===== config.mk =====
export PLATFORM = ihp-sg13g2
export DESIGN_NAME = tri_st_add_cysel_pipe
export DESIGN_NICKNAME = d
export VERILOG_FILES = /design/src/rtl/tri_st_add_pkg.sv /design/src/rtl/tri_st_add_cysel_pipe_loccy.sv /design/src/rtl/tri_st_add_cysel_pipe.sv
export SDC_FILE = /design/constraint.sdc
export NUM_CORES = 1
export LEC_CHECK = 0
export ABC_AREA = 0
export ABC_CLOCK_PERIOD_IN_PS = 12000
export BUFFER_PORTS_ARGS = -buffer_cell sg13g2_buf_2
export CORE_MARGIN = 22
export CORE_UTILIZATION = 65
export CTS_CLUSTER_DIAMETER = 150
export DETAILED_ROUTE_END_ITERATION = 8
export PLACE_DENSITY = 0.93
export SYNTH_ARGS = -nofsm -noshare
export SYNTH_HDL_FRONTEND = slang
export SYNTH_SLANG_ARGS = --single-unit
export TNS_END_PERCENT = 10

===== constraint.sdc =====
create_clock -name clk -period 12 [get_ports clk]
set_clock_uncertainty 0.05 [all_clocks]
set_input_delay 0 -clock clk [delete_from_list [all_inputs] [get_ports clk]]
set_output_delay 0 -clock clk [all_outputs]
set_load 0.05 [all_outputs]

===== src/rtl/tri_st_add_pkg.sv =====
// Shared constants and the byte-group lookahead helper for the carry-select adder.
// The group function folds per-bit generate/transmit terms into one 8-bit group term pair.
package tri_st_add_pkg;

    localparam int GRP_W = 8;

    function automatic int ngrp(input int width);
        return width / GRP_W;
    endfunction

    // 2/4/8 lookahead tree; index 0 is the most significant bit of the group, returns {g08, t08}
    function automatic logic [1:0] grp_gt8(input logic [0:GRP_W-1] g, input logic [0:GRP_W-1] t);
        logic [0:3] g2;
        logic [0:3] t2;
        logic [0:1] g4;
        logic [0:1] t4;
        for (int i = 0; i < 4; i++) begin
            g2[i] = g[2*i] | (t[2*i] & g[2*i+1]);
            t2[i] = t[2*i] & t[2*i+1];
        end
        for (int i = 0; i < 2; i++) begin
            g4[i] = g2[2*i] | (t2[2*i] & g2[2*i+1]);
            t4[i] = t2[2*i] & t2[2*i+1];
        end
        return {g4[0] | (t4[0] & g4[1]), t4[0] & t4[1]};
    endfunction

endpackage


===== src/rtl/tri_st_add_cysel_pipe_loccy.sv =====
// Byte-local carry expansion: rebuilds per-bit carries from generate/transmit terms and a
// fixed carry-in, then forms the byte sum. Bit 0 is the MSB, so carries ripple toward index 0.
module tri_st_add_loccy
    import tri_st_add_pkg::*;
(
    input  logic [0:GRP_W-1] i_g01,
    input  logic [0:GRP_W-1] i_t01,
    input  logic             i_ci,
    output logic [0:GRP_W-1] o_s,
    output logic [0:GRP_W-1] o_cy
);

    // carry into each bit, then half-sum (t & ~g == a ^ b) xor carry
    always_comb begin
        o_cy            = '0;
        o_cy[GRP_W-1]   = i_ci;
        for (int j = GRP_W - 2; j >= 0; j--) begin
            o_cy[j] = i_g01[j+1] | (i_t01[j+1] & o_cy[j+1]);
        end
        o_s = (i_t01 & ~i_g01) ^ o_cy;
    end

endmodule


===== src/rtl/tri_st_add_cysel_pipe.sv =====
// Two-stage carry-select adder/subtractor with valid/ready on both sides.
// Stage 1 forms both byte sums and group terms; stage 2 resolves global carries and selects.
module tri_st_add_cysel_pipe
    import tri_st_add_pkg::*;
#(
    parameter int WIDTH = 64
)
(
    input  logic             clk,
    input  logic             rst,
    input  logic             i_vld,
    output logic             i_rdy,
    input  logic [0:WIDTH-1] i_a,
    input  logic [0:WIDTH-1] i_b,
    input  logic             i_cin,
    input  logic             i_sub,
    output logic             o_vld,
    input  logic             o_rdy,
    output logic [0:WIDTH-1] o_sum,
    output logic             o_cout,
    output logic             o_ovf
);

    localparam int NGRP = ngrp(WIDTH);

    logic [0:WIDTH-1] w_bb;
    logic [0:WIDTH-1] w_g01;
    logic [0:WIDTH-1] w_t01;
    logic [0:WIDTH-1] w_sum0;
    logic [0:WIDTH-1] w_sum1;
    logic [0:WIDTH-1] w_lcy0;
    logic [0:WIDTH-1] w_lcy1;
    logic [0:NGRP-1]  w_g08;
    logic [0:NGRP-1]  w_t08;
    logic             w_unused_lcy;
    logic             w_s1_adv;
    logic             w_s2_adv;
    logic [0:NGRP-1]  w_gcy;
    logic [0:WIDTH-1] w_sum;
    logic             w_cout;
    logic             w_c_in0;
    logic             w_ovf;

    logic             r_s1_vld;
    logic [0:WIDTH-1] r_s1_sum0;
    logic [0:WIDTH-1] r_s1_sum1;
    logic [0:NGRP-1]  r_s1_g08;
    logic [0:NGRP-1]  r_s1_t08;
    logic             r_s1_cin;
    logic             r_s1_lc0;
    logic             r_s1_lc1;
    logic             r_s2_vld;
    logic [0:WIDTH-1] r_s2_sum;
    logic             r_s2_cout;
    logic             r_s2_ovf;

    assign w_bb  = i_sub ? ~i_b : i_b;
    assign w_g01 = i_a & w_bb;
    assign w_t01 = i_a | w_bb;

    for (genvar k = 0; k < NGRP; k++) begin : g_byte
        tri_st_add_loccy u_loc0 (
            .i_g01 (w_g01[k*GRP_W +: GRP_W]),
            .i_t01 (w_t01[k*GRP_W +: GRP_W]),
            .i_ci  (1'b0),
            .o_s   (w_sum0[k*GRP_W +: GRP_W]),
            .o_cy  (w_lcy0[k*GRP_W +: GRP_W])
        );
        tri_st_add_loccy u_loc1 (
            .i_g01 (w_g01[k*GRP_W +: GRP_W]),
            .i_t01 (w_t01[k*GRP_W +: GRP_W]),
            .i_ci  (1'b1),
            .o_s   (w_sum1[k*GRP_W +: GRP_W]),
            .o_cy  (w_lcy1[k*GRP_W +: GRP_W])
        );
        assign {w_g08[k], w_t08[k]} = grp_gt8(w_g01[k*GRP_W +: GRP_W], w_t01[k*GRP_W +: GRP_W]);
    end

    // only the carry into the top bit of the MSB byte is needed downstream (overflow)
    assign w_unused_lcy = ^{w_lcy0[1:WIDTH-1], w_lcy1[1:WIDTH-1]};

    assign w_s2_adv = ~r_s2_vld | o_rdy;
    assign w_s1_adv = ~r_s1_vld | w_s2_adv;
    assign i_rdy    = w_s1_adv;

    // stage 2 combinational: global group carries, byte select, carry-out and overflow
    always_comb begin
        w_gcy         = '0;
        w_sum         = '0;
        w_gcy[NGRP-1] = r_s1_cin;
        for (int k = NGRP - 2; k >= 0; k--) begin
            w_gcy[k] = r_s1_g08[k+1] | (r_s1_t08[k+1] & w_gcy[k+1]);
        end
        for (int k = 0; k < NGRP; k++) begin
            if (w_gcy[k]) begin
                w_sum[k*GRP_W +: GRP_W] = r_s1_sum1[k*GRP_W +: GRP_W];
            end else begin
                w_sum[k*GRP_W +: GRP_W] = r_s1_sum0[k*GRP_W +: GRP_W];
            end
        end
        w_cout  = r_s1_g08[0] | (r_s1_t08[0] & w_gcy[0]);
        w_c_in0 = w_gcy[0] ? r_s1_lc1 : r_s1_lc0;
        w_ovf   = w_c_in0 ^ w_cout;
    end

    // stage 1 registers: both candidate sums, group terms and MSB-byte local carries
    always_ff @(posedge clk or posedge rst) begin
        if (rst) begin
            r_s1_vld  <= 1'b0;
            r_s1_sum0 <= '0;
            r_s1_sum1 <= '0;
            r_s1_g08  <= '0;
            r_s1_t08  <= '0;
            r_s1_cin  <= 1'b0;
            r_s1_lc0  <= 1'b0;
            r_s1_lc1  <= 1'b0;
        end else if (w_s1_adv) begin
            r_s1_vld <= i_vld;
            if (i_vld) begin
                r_s1_sum0 <= w_sum0;
                r_s1_sum1 <= w_sum1;
                r_s1_g08  <= w_g08;
                r_s1_t08  <= w_t08;
                r_s1_cin  <= i_cin;
                r_s1_lc0  <= w_lcy0[0];
                r_s1_lc1  <= w_lcy1[0];
            end
        end
    end

    // stage 2 registers drive the outputs directly
    always_ff @(posedge clk or posedge rst) begin
        if (rst) begin
            r_s2_vld  <= 1'b0;
            r_s2_sum  <= '0;
            r_s2_cout <= 1'b0;
            r_s2_ovf  <= 1'b0;
        end else if (w_s2_adv) begin
            r_s2_vld <= r_s1_vld;
            if (r_s1_vld) begin
                r_s2_sum  <= w_sum;
                r_s2_cout <= w_cout;
                r_s2_ovf  <= w_ovf;
            end
        end
    end

    assign o_vld  = r_s2_vld;
    assign o_sum  = r_s2_sum;
    assign o_cout = r_s2_cout;
    assign o_ovf  = r_s2_ovf;

endmodule


==> results by group, run 1 <==
Timing
  – Fin. Hold Viols: 0
  – Period utilisation layout: 21.7%
  – Final setup TNS: 0 ns
  – Final setup violation count: 0
  – Slew @ Worst Pin: 0.715 ns
  – Max Fclk: 0.383 GHz
  – WHS: 0.0201 ns
  – Minimum clock period: 2.61 ns
  – Slew margin rel.: 71.5%
  – Max-fanout violation count: 0
  – Final Max Tran Viols: 0
  – RSZ-0062 raised after global routing: no

Critical path
  – Largest delay share family, worst path: compound AO/OA/AOI/OAI gates
  – Top cell by count, worst path: a221oi_1
  – Slowest library cell on the worst path: dlygate4sd3_1
  – Startpoint Class: primary input
  – CP Class: in -> reg
  – CP Max Fanout: 8
  – Critical path's largest stage delay: 0.40 ns
  – CP Cell Sequence: buf_2 > buf_1 > buf_1 > nor2b_1 > a22oi_1 > o21ai_1 > nand2_1 > a221oi_1 > a221oi_1 > a21oi_1 > a21o_1 > a21oi_1 > a221oi_1 > dlygate4sd3_1
  – Worst r2r path cells: 9
  – Worst EP required: 12.13 ns
  – R2r setup slk: 9.56 ns
  – CP endpoint kind: flop
  – Critical R2R Capture: o_sum[7]
  – Arr. time, crit path: 2.74 ns
  – Bufs and invs on worst path: 4
  – Worst r2r src: r_s1_cin

Layout
  – Diode count: 0
  – Commonest non-fill, non-tap cell in the layout: o21ai_1
  – Final nets: 2458
  – Non-filler cells, final: 2324
  – Share of post-route cells with drive strength above 1: 10.9%
  – Filler cell count: 2037
  – Final core utilization: 71.3%
  – Layout area overhead: 7.91%
  – Commonest non-fill, non-tap cells in the layout: o21ai_1, nand2_1, dfrbpq_1, buf_2, buf_1

Floorplan
  – Row count: 56
  – Tap Cells: 0
  – Die ar.: 66900 sq um
  – Starting Density: 66.0%
  – Area of the core: 45300 sq um
  – Die X: 259 microns
  – # IOs: 202
  – Die Y-Extent: 259 microns

Clock network
  – Clock-pin slew on the worst setup and hold paths: 0.03 ns
  – CTS HTree Levels: 2
  – CTS tree: built
  – Number of clock sinks: 215
  – Root Buffer: buf_8
  – TritonCTS Buffers: 32
  – Worst-Skew Late Latency: 0.30 ns
  – CTS Buffer Depth: 3
  – Post-cts resize count: 0

Global route
  – Via count of the first global-routing pass: 14900
  – Total grt overflow: 0
  – Tot GR Track Use: 12.0%
  – First-pass GRT wire length: 97600 microns
  – Largest net degree at the start of global routing: 9
  – Initial antenna violation count: 0

Run status
  – Status: finished clean

Logic synthesis
  – Syn_nets: 2280
  – Post-Syn Instances: 2146
  – Mean Syn Cell Area: 13.9 sq um
  – Main flop type after synthesis: dfrbpq_1
  – Netlist Area Pre-Place: 29900 sq um
  – Ys Warns: 1
  – Netlist cell types: 38
  – Register bit total from synthesis: 215
  – Register area share after synthesis: 35.2%

Power and ir drop
  – Static leakage: 1040 nW
  – Final Power: 2.60 mW
  – Max IR drop VDD: 1220 uV
  – Power per standard cell area: 80.4 nW/um^2

Worst hold path
  – Hold Path Class: in -> reg
  – Hold endpoint: r_s1_g08[3]
  – Hold Path Depth: 5
  – Critical hold path startpoint: i_b[24]

Route
  – Vias per std cell: 6.82
  – Per-cell routed wire length: 27.0 microns
  – DR vias: 15800
  – Iter 0 DRT Violations: 1151
  – DRC: 0
  – Initial DRT Pass Iterations: 5
  – Routed Antenna Nets: 0
  – Total Routed Length: 62800 microns

Placed design
  – Routability cong.: 0.521
  – Detail Placement HPWL: 48800 microns
  – Inst Count DP: 2265
  – IO Port Bufs: 201

Job
  – Max-Cap Viols: 0
==> cells by family (layout without fill, tap and decap cells) <==
group / after synthesis / in the layout / share of synthesized area (%)
compound gates: 539 / 539 / 17.7
xor+xnor: 215 / 215 / 10.4
buf+inv: 329 / 507 / 9.71
flops: 215 / 215 / 35.2
mux: 86 / 86 / 5.28
simple gates: 762 / 762 / 21.7
==> sequential cells by signal, indices dropped and copies added (netlist names) <==
| name | flops |
|---|---|
| r_s1_t08 | 8 |
| r_s1_lc1 | 1 |
| o_vld | 1 |
| o_cout | 1 |
| r_s1_g08 | 8 |
| r_s1_vld | 1 |
| o_ovf | 1 |
| r_s1_lc0 | 1 |
| r_s1_cin | 1 |
| o_sum | 64 |
| r_s1_sum0 | 64 |
| r_s1_sum1 | 64 |
==> cell usage after synthesis (51+ instances only) <==
cell | count | area [sq um]
buf_1 | 158 | 1150
nand3_1 | 54 | 490
xnor2_1 | 121 | 1760
nor2_1 | 134 | 973
xor2_1 | 94 | 1360
a22oi_1 | 63 | 683
nor2b_1 | 51 | 463
dfrbpq_1 | 215 | 10500
inv_1 | 82 | 446
nand2b_1 | 66 | 599
mux2_1 | 85 | 1540
and2_1 | 57 | 517
o21ai_1 | 277 | 2510
nand2_1 | 255 | 1850
a21oi_1 | 131 | 1190
==> routing by layer <==
metal / vias up / global-route usage [%] / routed length (microns) / share of wire, %
Metal1: 7710 / - / - / -
Metal2: 7346 / 32.8 / 33400 / 53
Metal3: 777 / 16.6 / 24900 / 40
Metal4: 6 / 0.528 / 4400 / 7.0
Metal5: - / 0 / 22 / 0.035
==> worst reg2reg max path: cells and delay by family, from the launching register on <==
family	cells	stage delay (ns)
buffers and inverters	1	0.29
AO/OA/AOI/OAI	6	1.42
multiplexers	2	0.32
flip-flops	1	0.23
==> what timing repair did <==
item                                   4_1_cts  5_1_grt
hold buffers                                25        0
setup buffers                                0        0
endpoints found under the hold margin       32        0
==> power by group <==
part,switching (mW),total (mW),internal [mW]
Combinational,0.454,0.723,0.269
Sequential,0.0744,1.31,1.23
Clock,0.200,0.568,0.368
==> cell type report <==
| class | instances | area (sq um) | share of cell area [%] |
|---|---|---|---|
| flip-flops and latches | 215 | 10500 | 32.6 |
| inverters | 84 | 464 | 1.44 |
| repair buffers | 389 | 3410 | 10.6 |
| clock inverters | 1 | 5.44 | 0.0169 |
| multi-input cells | 1602 | 16500 | 51.1 |
| clock buffers | 33 | 1390 | 4.30 |
==> through the flow <==
stage	instance area (sq um)	setup slack (ns)
after floorplan	29900	8.10
after detailed placement	30500	9.22
after global placement	30500	9.41
after CTS	32300	9.48
final	32300	9.39
after global routing	32300	9.19
==> how the worst max path moves through the flow <==
stage / from / endpoint / slack, ns / cells after the start
6_report: i_sub / r_s1_g08[0] / 9.39 / 14
5_1_grt: i_sub / r_s1_g08[0] / 9.19 / 14
4_1_cts: i_sub / r_s1_g08[0] / 9.48 / 14
3_5_place_dp: i_sub / r_s1_sum0[17] / 9.22 / 17
3_3_place_gp: i_sub / r_s1_g08[2] / 9.41 / 17
2_1_floorplan: rst / o_cout / 8.10 / 1
Power figures use the tool's default switching activity.
==> inputs of run 2 (changes only) <==
--- a/config.mk
+++ b/config.mk
@@ -6,13 +6,13 @@
 export NUM_CORES = 1
 export LEC_CHECK = 0
 export ABC_AREA = 0
-export ABC_CLOCK_PERIOD_IN_PS = 12000
+export ABC_CLOCK_PERIOD_IN_PS = 2700
 export BUFFER_PORTS_ARGS = -buffer_cell sg13g2_buf_2
 export CORE_MARGIN = 22
-export CORE_UTILIZATION = 65
+export CORE_UTILIZATION = 61
 export CTS_CLUSTER_DIAMETER = 150
 export DETAILED_ROUTE_END_ITERATION = 8
-export PLACE_DENSITY = 0.93
+export PLACE_DENSITY = 0.89
 export SYNTH_ARGS = -nofsm -noshare
 export SYNTH_HDL_FRONTEND = slang
 export SYNTH_SLANG_ARGS = --single-unit
==> constraint.sdc (replaced) <==
create_clock -name clk -period 2.7 [get_ports clk]
set_clock_uncertainty 0.05 [all_clocks]
set_input_delay 0 -clock clk [delete_from_list [all_inputs] [get_ports clk]]
set_output_delay 0 -clock clk [all_outputs]
set_load 0.05 [all_outputs]
==> run 2 against run 1 <==
First-iteration DRC count shrank 9.8%. Setup slack lost 9.2 ns. Final cell count grew 0.95%. Combinational power grew to 4.4 times the previous value. Global-route usage shrank 0.94 points. Sequential cell count is the same.
==> results by group, run 2 (synthesis gave the netlist of run 1 again) <==
Run status
  – Status: finished clean (unchanged)

Timing
  – Period utilisation layout: 93.5%
  – WHS: 0.0232 ns (was 0.0201 ns)
  – Final setup TNS: 0 ns (unchanged)
  – Setup ws final: 0.176 ns (was 9.39 ns)
  – Slew margin rel.: 78.5% (was 71.5%)
  – Fin. Hold Viols: 0 (unchanged)
  – Max-fanout violation count: 0 (unchanged)
  – Minimum clock period: 2.52 ns
  – Final Max Tran Viols: 0 (unchanged)
  – Final setup violation count: 0 (unchanged)
  – Max Fclk: 0.396 GHz
  – Slew @ Worst Pin: 0.538 ns (was 0.715 ns)
  – RSZ-0062 raised after global routing: no (unchanged)

Floorplan
  – Row count: 58 (was 56)
  – Starting Density: 61.7% (was 66.0%)
  – # IOs: 202 (unchanged)
  – Die X: 266 microns (was 259 microns)
  – Tap Cells: 0 (unchanged)
  – Area of the core: 48500 sq um (was 45300 sq um)
  – Die ar.: 70500 sq um (was 66900 sq um)
  – Die Y-Extent: 266 microns (was 259 microns)

Clock network
  – Worst-Skew Late Latency: 0.30 ns (about the same)
  – Root Buffer: buf_8 (unchanged)
  – CTS HTree Levels: 2 (unchanged)
  – Number of clock sinks: 215 (unchanged)
  – CTS tree: built (unchanged)
  – TritonCTS Buffers: 32 (unchanged)
  – Clock-pin slew on the worst setup and hold paths: 0.03 ns (about the same)
  – CTS Buffer Depth: 3 (unchanged)

Route
  – Iter 0 DRT Violations: 1038 (was 1151)
  – Routed Antenna Nets: 0 (unchanged)
  – Initial DRT Pass Iterations: 5 (unchanged)
  – DR vias: 15400 (was 15800)
  – Per-cell routed wire length: 26.0 microns (was 27.0 microns)
  – Total Routed Length: 61000 microns (was 62800 microns)
  – Vias per std cell: 6.57 (was 6.82)
  – DRC: 0 (unchanged)

Critical path
  – Startpoint Class: primary input (unchanged)
  – CP Cell Sequence: dlygate4sd3_1 > buf_2 > nor2b_1 > a22oi_1 > o21ai_1 > nand2_1 > a221oi_1 > a221oi_1 > a21oi_1 > a21o_1 > a21oi_1 > a221oi_1 > dlygate4sd3_1 (was buf_2 > buf_1 > buf_1 > nor2b_1 > a22oi_1 > o21ai_1 > nand2_1 > a221oi_1 > a221oi_1 > a21oi_1 > a21o_1 > a21oi_1 > a221oi_1 > dlygate4sd3_1)
  – Slowest library cell on the worst path: dlygate4sd3_1 (unchanged)
  – CP startpoint: i_b[7] (was i_sub)
  – Bufs and invs on worst path: 3 (was 4)
  – Top cell by count, worst path: a221oi_1 (unchanged)
  – Arr. time, crit path: 2.65 ns (was 2.74 ns)
  – CP endpoint kind: flop (unchanged)
  – Worst r2r src: r_s1_t08[7] (was r_s1_cin)
  – Critical path's largest stage delay: 0.40 ns (about the same)
  – CP Max Fanout: 7 (was 8)
  – Worst EP required: 2.83 ns (was 12.13 ns)
  – Largest delay share family, worst path: compound AO/OA/AOI/OAI gates (unchanged)
  – CP Class: in -> reg (unchanged)

Power and ir drop
  – Final Power: 11.5 mW (was 2.60 mW)
  – Power per standard cell area: 353 nW/um^2 (was 80.4 nW/um^2)
  – Max IR drop VDD: 7710 uV (was 1220 uV)
  – Static leakage: 1230 nW (was 1040 nW)

Layout
  – Diode count: 0 (unchanged)
  – Share of post-route cells with drive strength above 1: 11.6% (was 10.9%)
  – Layout area overhead: 8.78% (was 7.91%)
  – Commonest non-fill, non-tap cells in the layout: o21ai_1, nand2_1, buf_2, dfrbpq_1, buf_1 (was o21ai_1, nand2_1, dfrbpq_1, buf_2, buf_1)
  – Final core utilization: 67.1% (was 71.3%)
  – Multi-input logic area: 16500 sq um (unchanged)
  – Commonest non-fill, non-tap cell in the layout: o21ai_1 (unchanged)
  – Sequential cell area: 10500 sq um (unchanged)
  – Final nets: 2480 (was 2458)
  – Filler cell count: 2280 (was 2037)

Global route
  – Via count of the first global-routing pass: 14800 (was 14900)
  – Tot GR Track Use: 11.1% (was 12.0%)
  – Largest net degree at the start of global routing: 9 (unchanged)
  – Total grt overflow: 0 (unchanged)
  – Initial antenna violation count: 0 (unchanged)
  – First-pass GRT wire length: 95000 microns (was 97600 microns)

Job
  – Max-Cap Viols: 0 (unchanged)

Worst hold path
  – Critical hold path startpoint: i_a[32] (was i_b[24])
  – Hold Path Class: in -> reg (unchanged)

Placed design
  – Pre-CTS setup slack: 0.433 ns (was 9.22 ns)
  – Detail Placement HPWL: 48600 microns (was 48800 microns)
  – IO Port Bufs: 201 (unchanged)
  – Routability cong.: 0.514 (was 0.521)
run 2: cell types whose count changed in the layout (fill, tap and decap cells not counted), sizes merged:
cell	change
dlygate4sd3	+5
buf	+17
run 2: stage by stage:
stage | cell area (sq um) | cells
floorplan | 29900 | 2146
global placement | 30700 | 2282
detailed placement | 30700 | 2282
CTS | 32600 | 2346
global route | 32600 | 2346
finish | 32600 | 2346
run 2: power by group:
part,total [mW],internal [mW],switching (mW)
registers,5.81,5.48,0.332
logic,3.18,1.21,1.96
clock network,2.51,1.63,0.877
total,11.5,8.32,3.17
run 2: worst paths after layout:
kind	end	slack, ns	depth (start not counted)
worst max-delay path	r_s1_g08[0]	0.18	13
worst min-delay path	r_s1_g08[4]	0.02	4
worst max register to register	o_ovf	0.38	11
worst min register to register	o_sum[21]	0.23	2
max in group asynchronous	r_s1_sum1[28]	1.37	7
min in group asynchronous	o_sum[0]	0.31	3
run 2: final cells by class:
type | count | area share [%]
clock inverters | 1 | 0.0167
repair buffers | 411 | 11.3
clock buffers | 33 | 4.26
flip-flops and latches | 215 | 32.4
multi-input cells | 1602 | 50.7
inverters | 84 | 1.43
run 2: per-layer routing:
layer   up-vias  routed length [microns]  global-route usage [%]
Metal1     7741                        -                       -
Metal2     7033                    32600                    29.7
Metal3      621                    24700                    15.8
Metal4        8                     3560                   0.324
Metal5        -                       62                       0
run 2: worst min-delay path, stage by stage:
cell and delay, ns:
buf_2 0.08, o21ai_1 0.05, a221oi_1 0.09, mux2_1 0.11
run 2: repair_timing:
action,in CTS,in global routing
hold buffers,30,0
resized for setup,0,0
endpoints found under the hold margin,41,0
setup buffers,0,0
==> inputs of run 3 (changes only) <==
--- a/config.mk
+++ b/config.mk
@@ -8,6 +8,7 @@
 export ABC_AREA = 0
 export ABC_CLOCK_PERIOD_IN_PS = 2700
 export BUFFER_PORTS_ARGS = -buffer_cell sg13g2_buf_2
+export CORE_ASPECT_RATIO = 0.7
 export CORE_MARGIN = 22
 export CORE_UTILIZATION = 61
 export CTS_CLUSTER_DIAMETER = 150
==> run 3 against run 2 <==
Hold slack improved by 0.0027 ns. Clock power about the same. Sequential cell count stayed put. Final cell count fell by 0.26%. Design area fell by 0.28%. First-iteration DRC count down 14%.
==> results by group, run 3 (synthesis gave the netlist of run 1 again) <==
Critical path
  – Slowest library cell on the worst path: a221oi_1 (was dlygate4sd3_1)
  – CP Cell Sequence: buf_2 > buf_1 > nor2b_1 > a22oi_1 > o21ai_1 > o21ai_1 > a221oi_1 > a221oi_1 > a21oi_1 > a21o_1 > a21oi_1 > a221oi_1 > dlygate4sd3_1 (was dlygate4sd3_1 > buf_2 > nor2b_1 > a22oi_1 > o21ai_1 > nand2_1 > a221oi_1 > a221oi_1 > a21oi_1 > a21o_1 > a21oi_1 > a221oi_1 > dlygate4sd3_1)
  – Arr. time, crit path: 2.62 ns (was 2.65 ns)
  – Startpoint Class: primary input (unchanged)
  – CP Class: in -> reg (unchanged)
  – CP Max Fanout: 8 (was 7)
  – Top cell by count, worst path: a221oi_1 (unchanged)
  – CP endpoint kind: flop (unchanged)
  – Worst EP required: 2.82 ns (was 2.83 ns)
  – Critical path's largest stage delay: 0.41 ns (was 0.40 ns)

Floorplan
  – # IOs: 202 (unchanged)
  – Area of the core: 48000 sq um (was 48500 sq um)
  – Row count: 48 (was 58)
  – Die Y-Extent: 229 microns (was 266 microns)
  – Tap Cells: 0 (unchanged)
  – Die ar.: 70800 sq um (was 70500 sq um)
  – Die X: 309 microns (was 266 microns)
  – Starting Density: 62.4% (was 61.7%)

Global route
  – Largest net degree at the start of global routing: 9 (unchanged)
  – First-pass GRT wire length: 96800 microns (was 95000 microns)
  – Via count of the first global-routing pass: 15000 (was 14800)
  – Initial antenna violation count: 0 (unchanged)
  – Total grt overflow: 0 (unchanged)
  – Tot GR Track Use: 11.2% (was 11.1%)

Layout
  – Non-filler cells, final: 2340 (was 2346)
  – Filler cell count: 2266 (was 2280)
  – Commonest non-fill, non-tap cell in the layout: o21ai_1 (unchanged)
  – Commonest non-fill, non-tap cells in the layout: o21ai_1, nand2_1, dfrbpq_1, buf_2, buf_1 (was o21ai_1, nand2_1, buf_2, dfrbpq_1, buf_1)
  – Cell area after layout: 32500 sq um (was 32600 sq um)
  – Share of post-route cells with drive strength above 1: 11.2% (was 11.6%)
  – Layout area overhead: 8.47% (was 8.78%)
  – Final nets: 2474 (was 2480)
  – Diode count: 0 (unchanged)

Route
  – Routed Antenna Nets: 0 (unchanged)
  – Per-cell routed wire length: 26.6 microns (was 26.0 microns)
  – Metal4 Routed Length: 2820 microns (was 3560 microns)
  – Vias per std cell: 6.53 (was 6.57)
  – DR top layer: Metal5 (unchanged)
  – Total Routed Length: 62200 microns (was 61000 microns)
  – Metal3 wire len: 28100 microns (was 24700 microns)
  – Iter 0 DRT Violations: 897 (was 1038)
  – DRC: 0 (unchanged)
  – Initial DRT Pass Iterations: 5 (unchanged)
  – Metal2 wire length: 31300 microns (was 32600 microns)
  – DR vias: 15300 (was 15400)

Clock network
  – TritonCTS Buffers: 32 (unchanged)
  – Number of clock sinks: 215 (unchanged)
  – Worst-Skew Late Latency: 0.30 ns (about the same)
  – CTS tree: built (unchanged)
  – Root Buffer: buf_8 (unchanged)
  – CTS HTree Levels: 2 (unchanged)
  – CTS Buffer Depth: 3 (unchanged)
  – Post-cts resize count: 0 (unchanged)
  – Clock-pin slew on the worst setup and hold paths: 0.03 ns (about the same)

Timing
  – Final setup TNS: 0 ns (unchanged)
  – Max Fclk: 0.401 GHz (was 0.396 GHz)
  – Period utilisation layout: 92.3% (was 93.5%)
  – Setup ws final: 0.207 ns (was 0.176 ns)
  – Final setup violation count: 0 (unchanged)
  – Slew margin rel.: 78.1% (was 78.5%)
  – Final Max Tran Viols: 0 (unchanged)
  – WHS: 0.0259 ns (was 0.0232 ns)
  – Fin. Hold Viols: 0 (unchanged)
  – RSZ-0062 raised after global routing: no (unchanged)
  – Minimum clock period: 2.49 ns (was 2.52 ns)
  – Max-fanout violation count: 0 (unchanged)
  – Slew @ Worst Pin: 0.548 ns (was 0.538 ns)

Power and ir drop
  – Clk pwr share: 21.9% (about the same)
  – Switching power of the nets: 3.19 mW (was 3.17 mW)
  – Max IR drop VDD: 4940 uV (was 7710 uV)
  – Power per standard cell area: 355 nW/um^2 (was 353 nW/um^2)
  – Static leakage: 1200 nW (was 1230 nW)
  – Sw frac: 27.8% (was 27.6%)
  – Pint: 8.31 mW (was 8.32 mW)
  – Reg power frac: 50.5% (about the same)
  – Logic pwr share: 27.6% (about the same)

Job
  – Max-Cap Viols: 0 (unchanged)

Placed design
  – IO Port Bufs: 201 (unchanged)
  – Detail Placement HPWL: 50400 microns (was 48600 microns)
  – Placement Cell Area: 30600 sq um (was 30700 sq um)
  – Inst Count DP: 2277 (was 2282)
  – Routability cong.: 0.536 (was 0.514)
  – Pre-CTS setup slack: 0.320 ns (was 0.433 ns)

Worst hold path
  – Hold Path Class: in -> reg (unchanged)

Run status
  – Status: finished clean (unchanged)
[run 3: layout make-up]
type	instances	area [sq um]	area share, %
multi-input cells	1602	16500	50.8
inverters	84	466	1.44
flip-flops and latches	215	10500	32.4
repair buffers	405	3580	11.0
clock buffers	33	1390	4.28
clock inverters	1	5.44	0.0168
[run 3: path summary, 6_finish.rpt]
kind | startpoint | endpoint | slack [ns] | depth (start not counted)
max in group asynchronous | rst | r_s1_t08[7] | 1.69 | 6
worst min-delay path | i_a[22] | r_s1_sum0[21] | 0.03 | 5
min in group asynchronous | rst | o_sum[49] | 0.14 | 3
worst max-delay path | i_sub | r_s1_g08[0] | 0.21 | 13
worst min register to register | o_sum[22] | o_sum[22] | 0.23 | 2
worst max register to register | r_s1_cin | o_sum[5] | 0.34 | 9
[run 3: critical path, delay by kind of cell]
kind | cells | cell delay (ns)
compound gates | 9 | 1.72
simple gates | 1 | 0.17
buf+inv | 3 | 0.73
[run 3: power groups by stage]
stage	sequential (mW)	clock, mW	combinational, mW
after floorplan	6.36	0	1.82
after global placement	5.81	0	3.01
after detailed placement	5.84	0	3.12
after CTS	5.82	2.54	3.17
after global routing	5.89	2.66	3.43
final	5.81	2.52	3.17
[run 3: what timing repair did]
item,in CTS,in global routing
setup buffers,0,0
hold endpoints to repair,35,0
hold buffers,29,0
setup endpoints to repair,0,0
[run 3: through the flow]
| step | power [mW] | util, % |
|---|---|---|
| floorplan | 8.18 | - |
| global placement | 8.83 | 63.8 |
| detailed placement | 8.96 | 63.8 |
| CTS | 11.5 | 67.6 |
| global route | 12.0 | 67.6 |
| finish | 11.5 | 67.6 |
[run 3: per-layer routing]
layer | GRT usage [%] | vias up
Metal5 | 0 | -
Metal4 | 0.289 | 2
Metal3 | 18.1 | 556
Metal2 | 27.3 | 7000
Metal1 | - | 7730
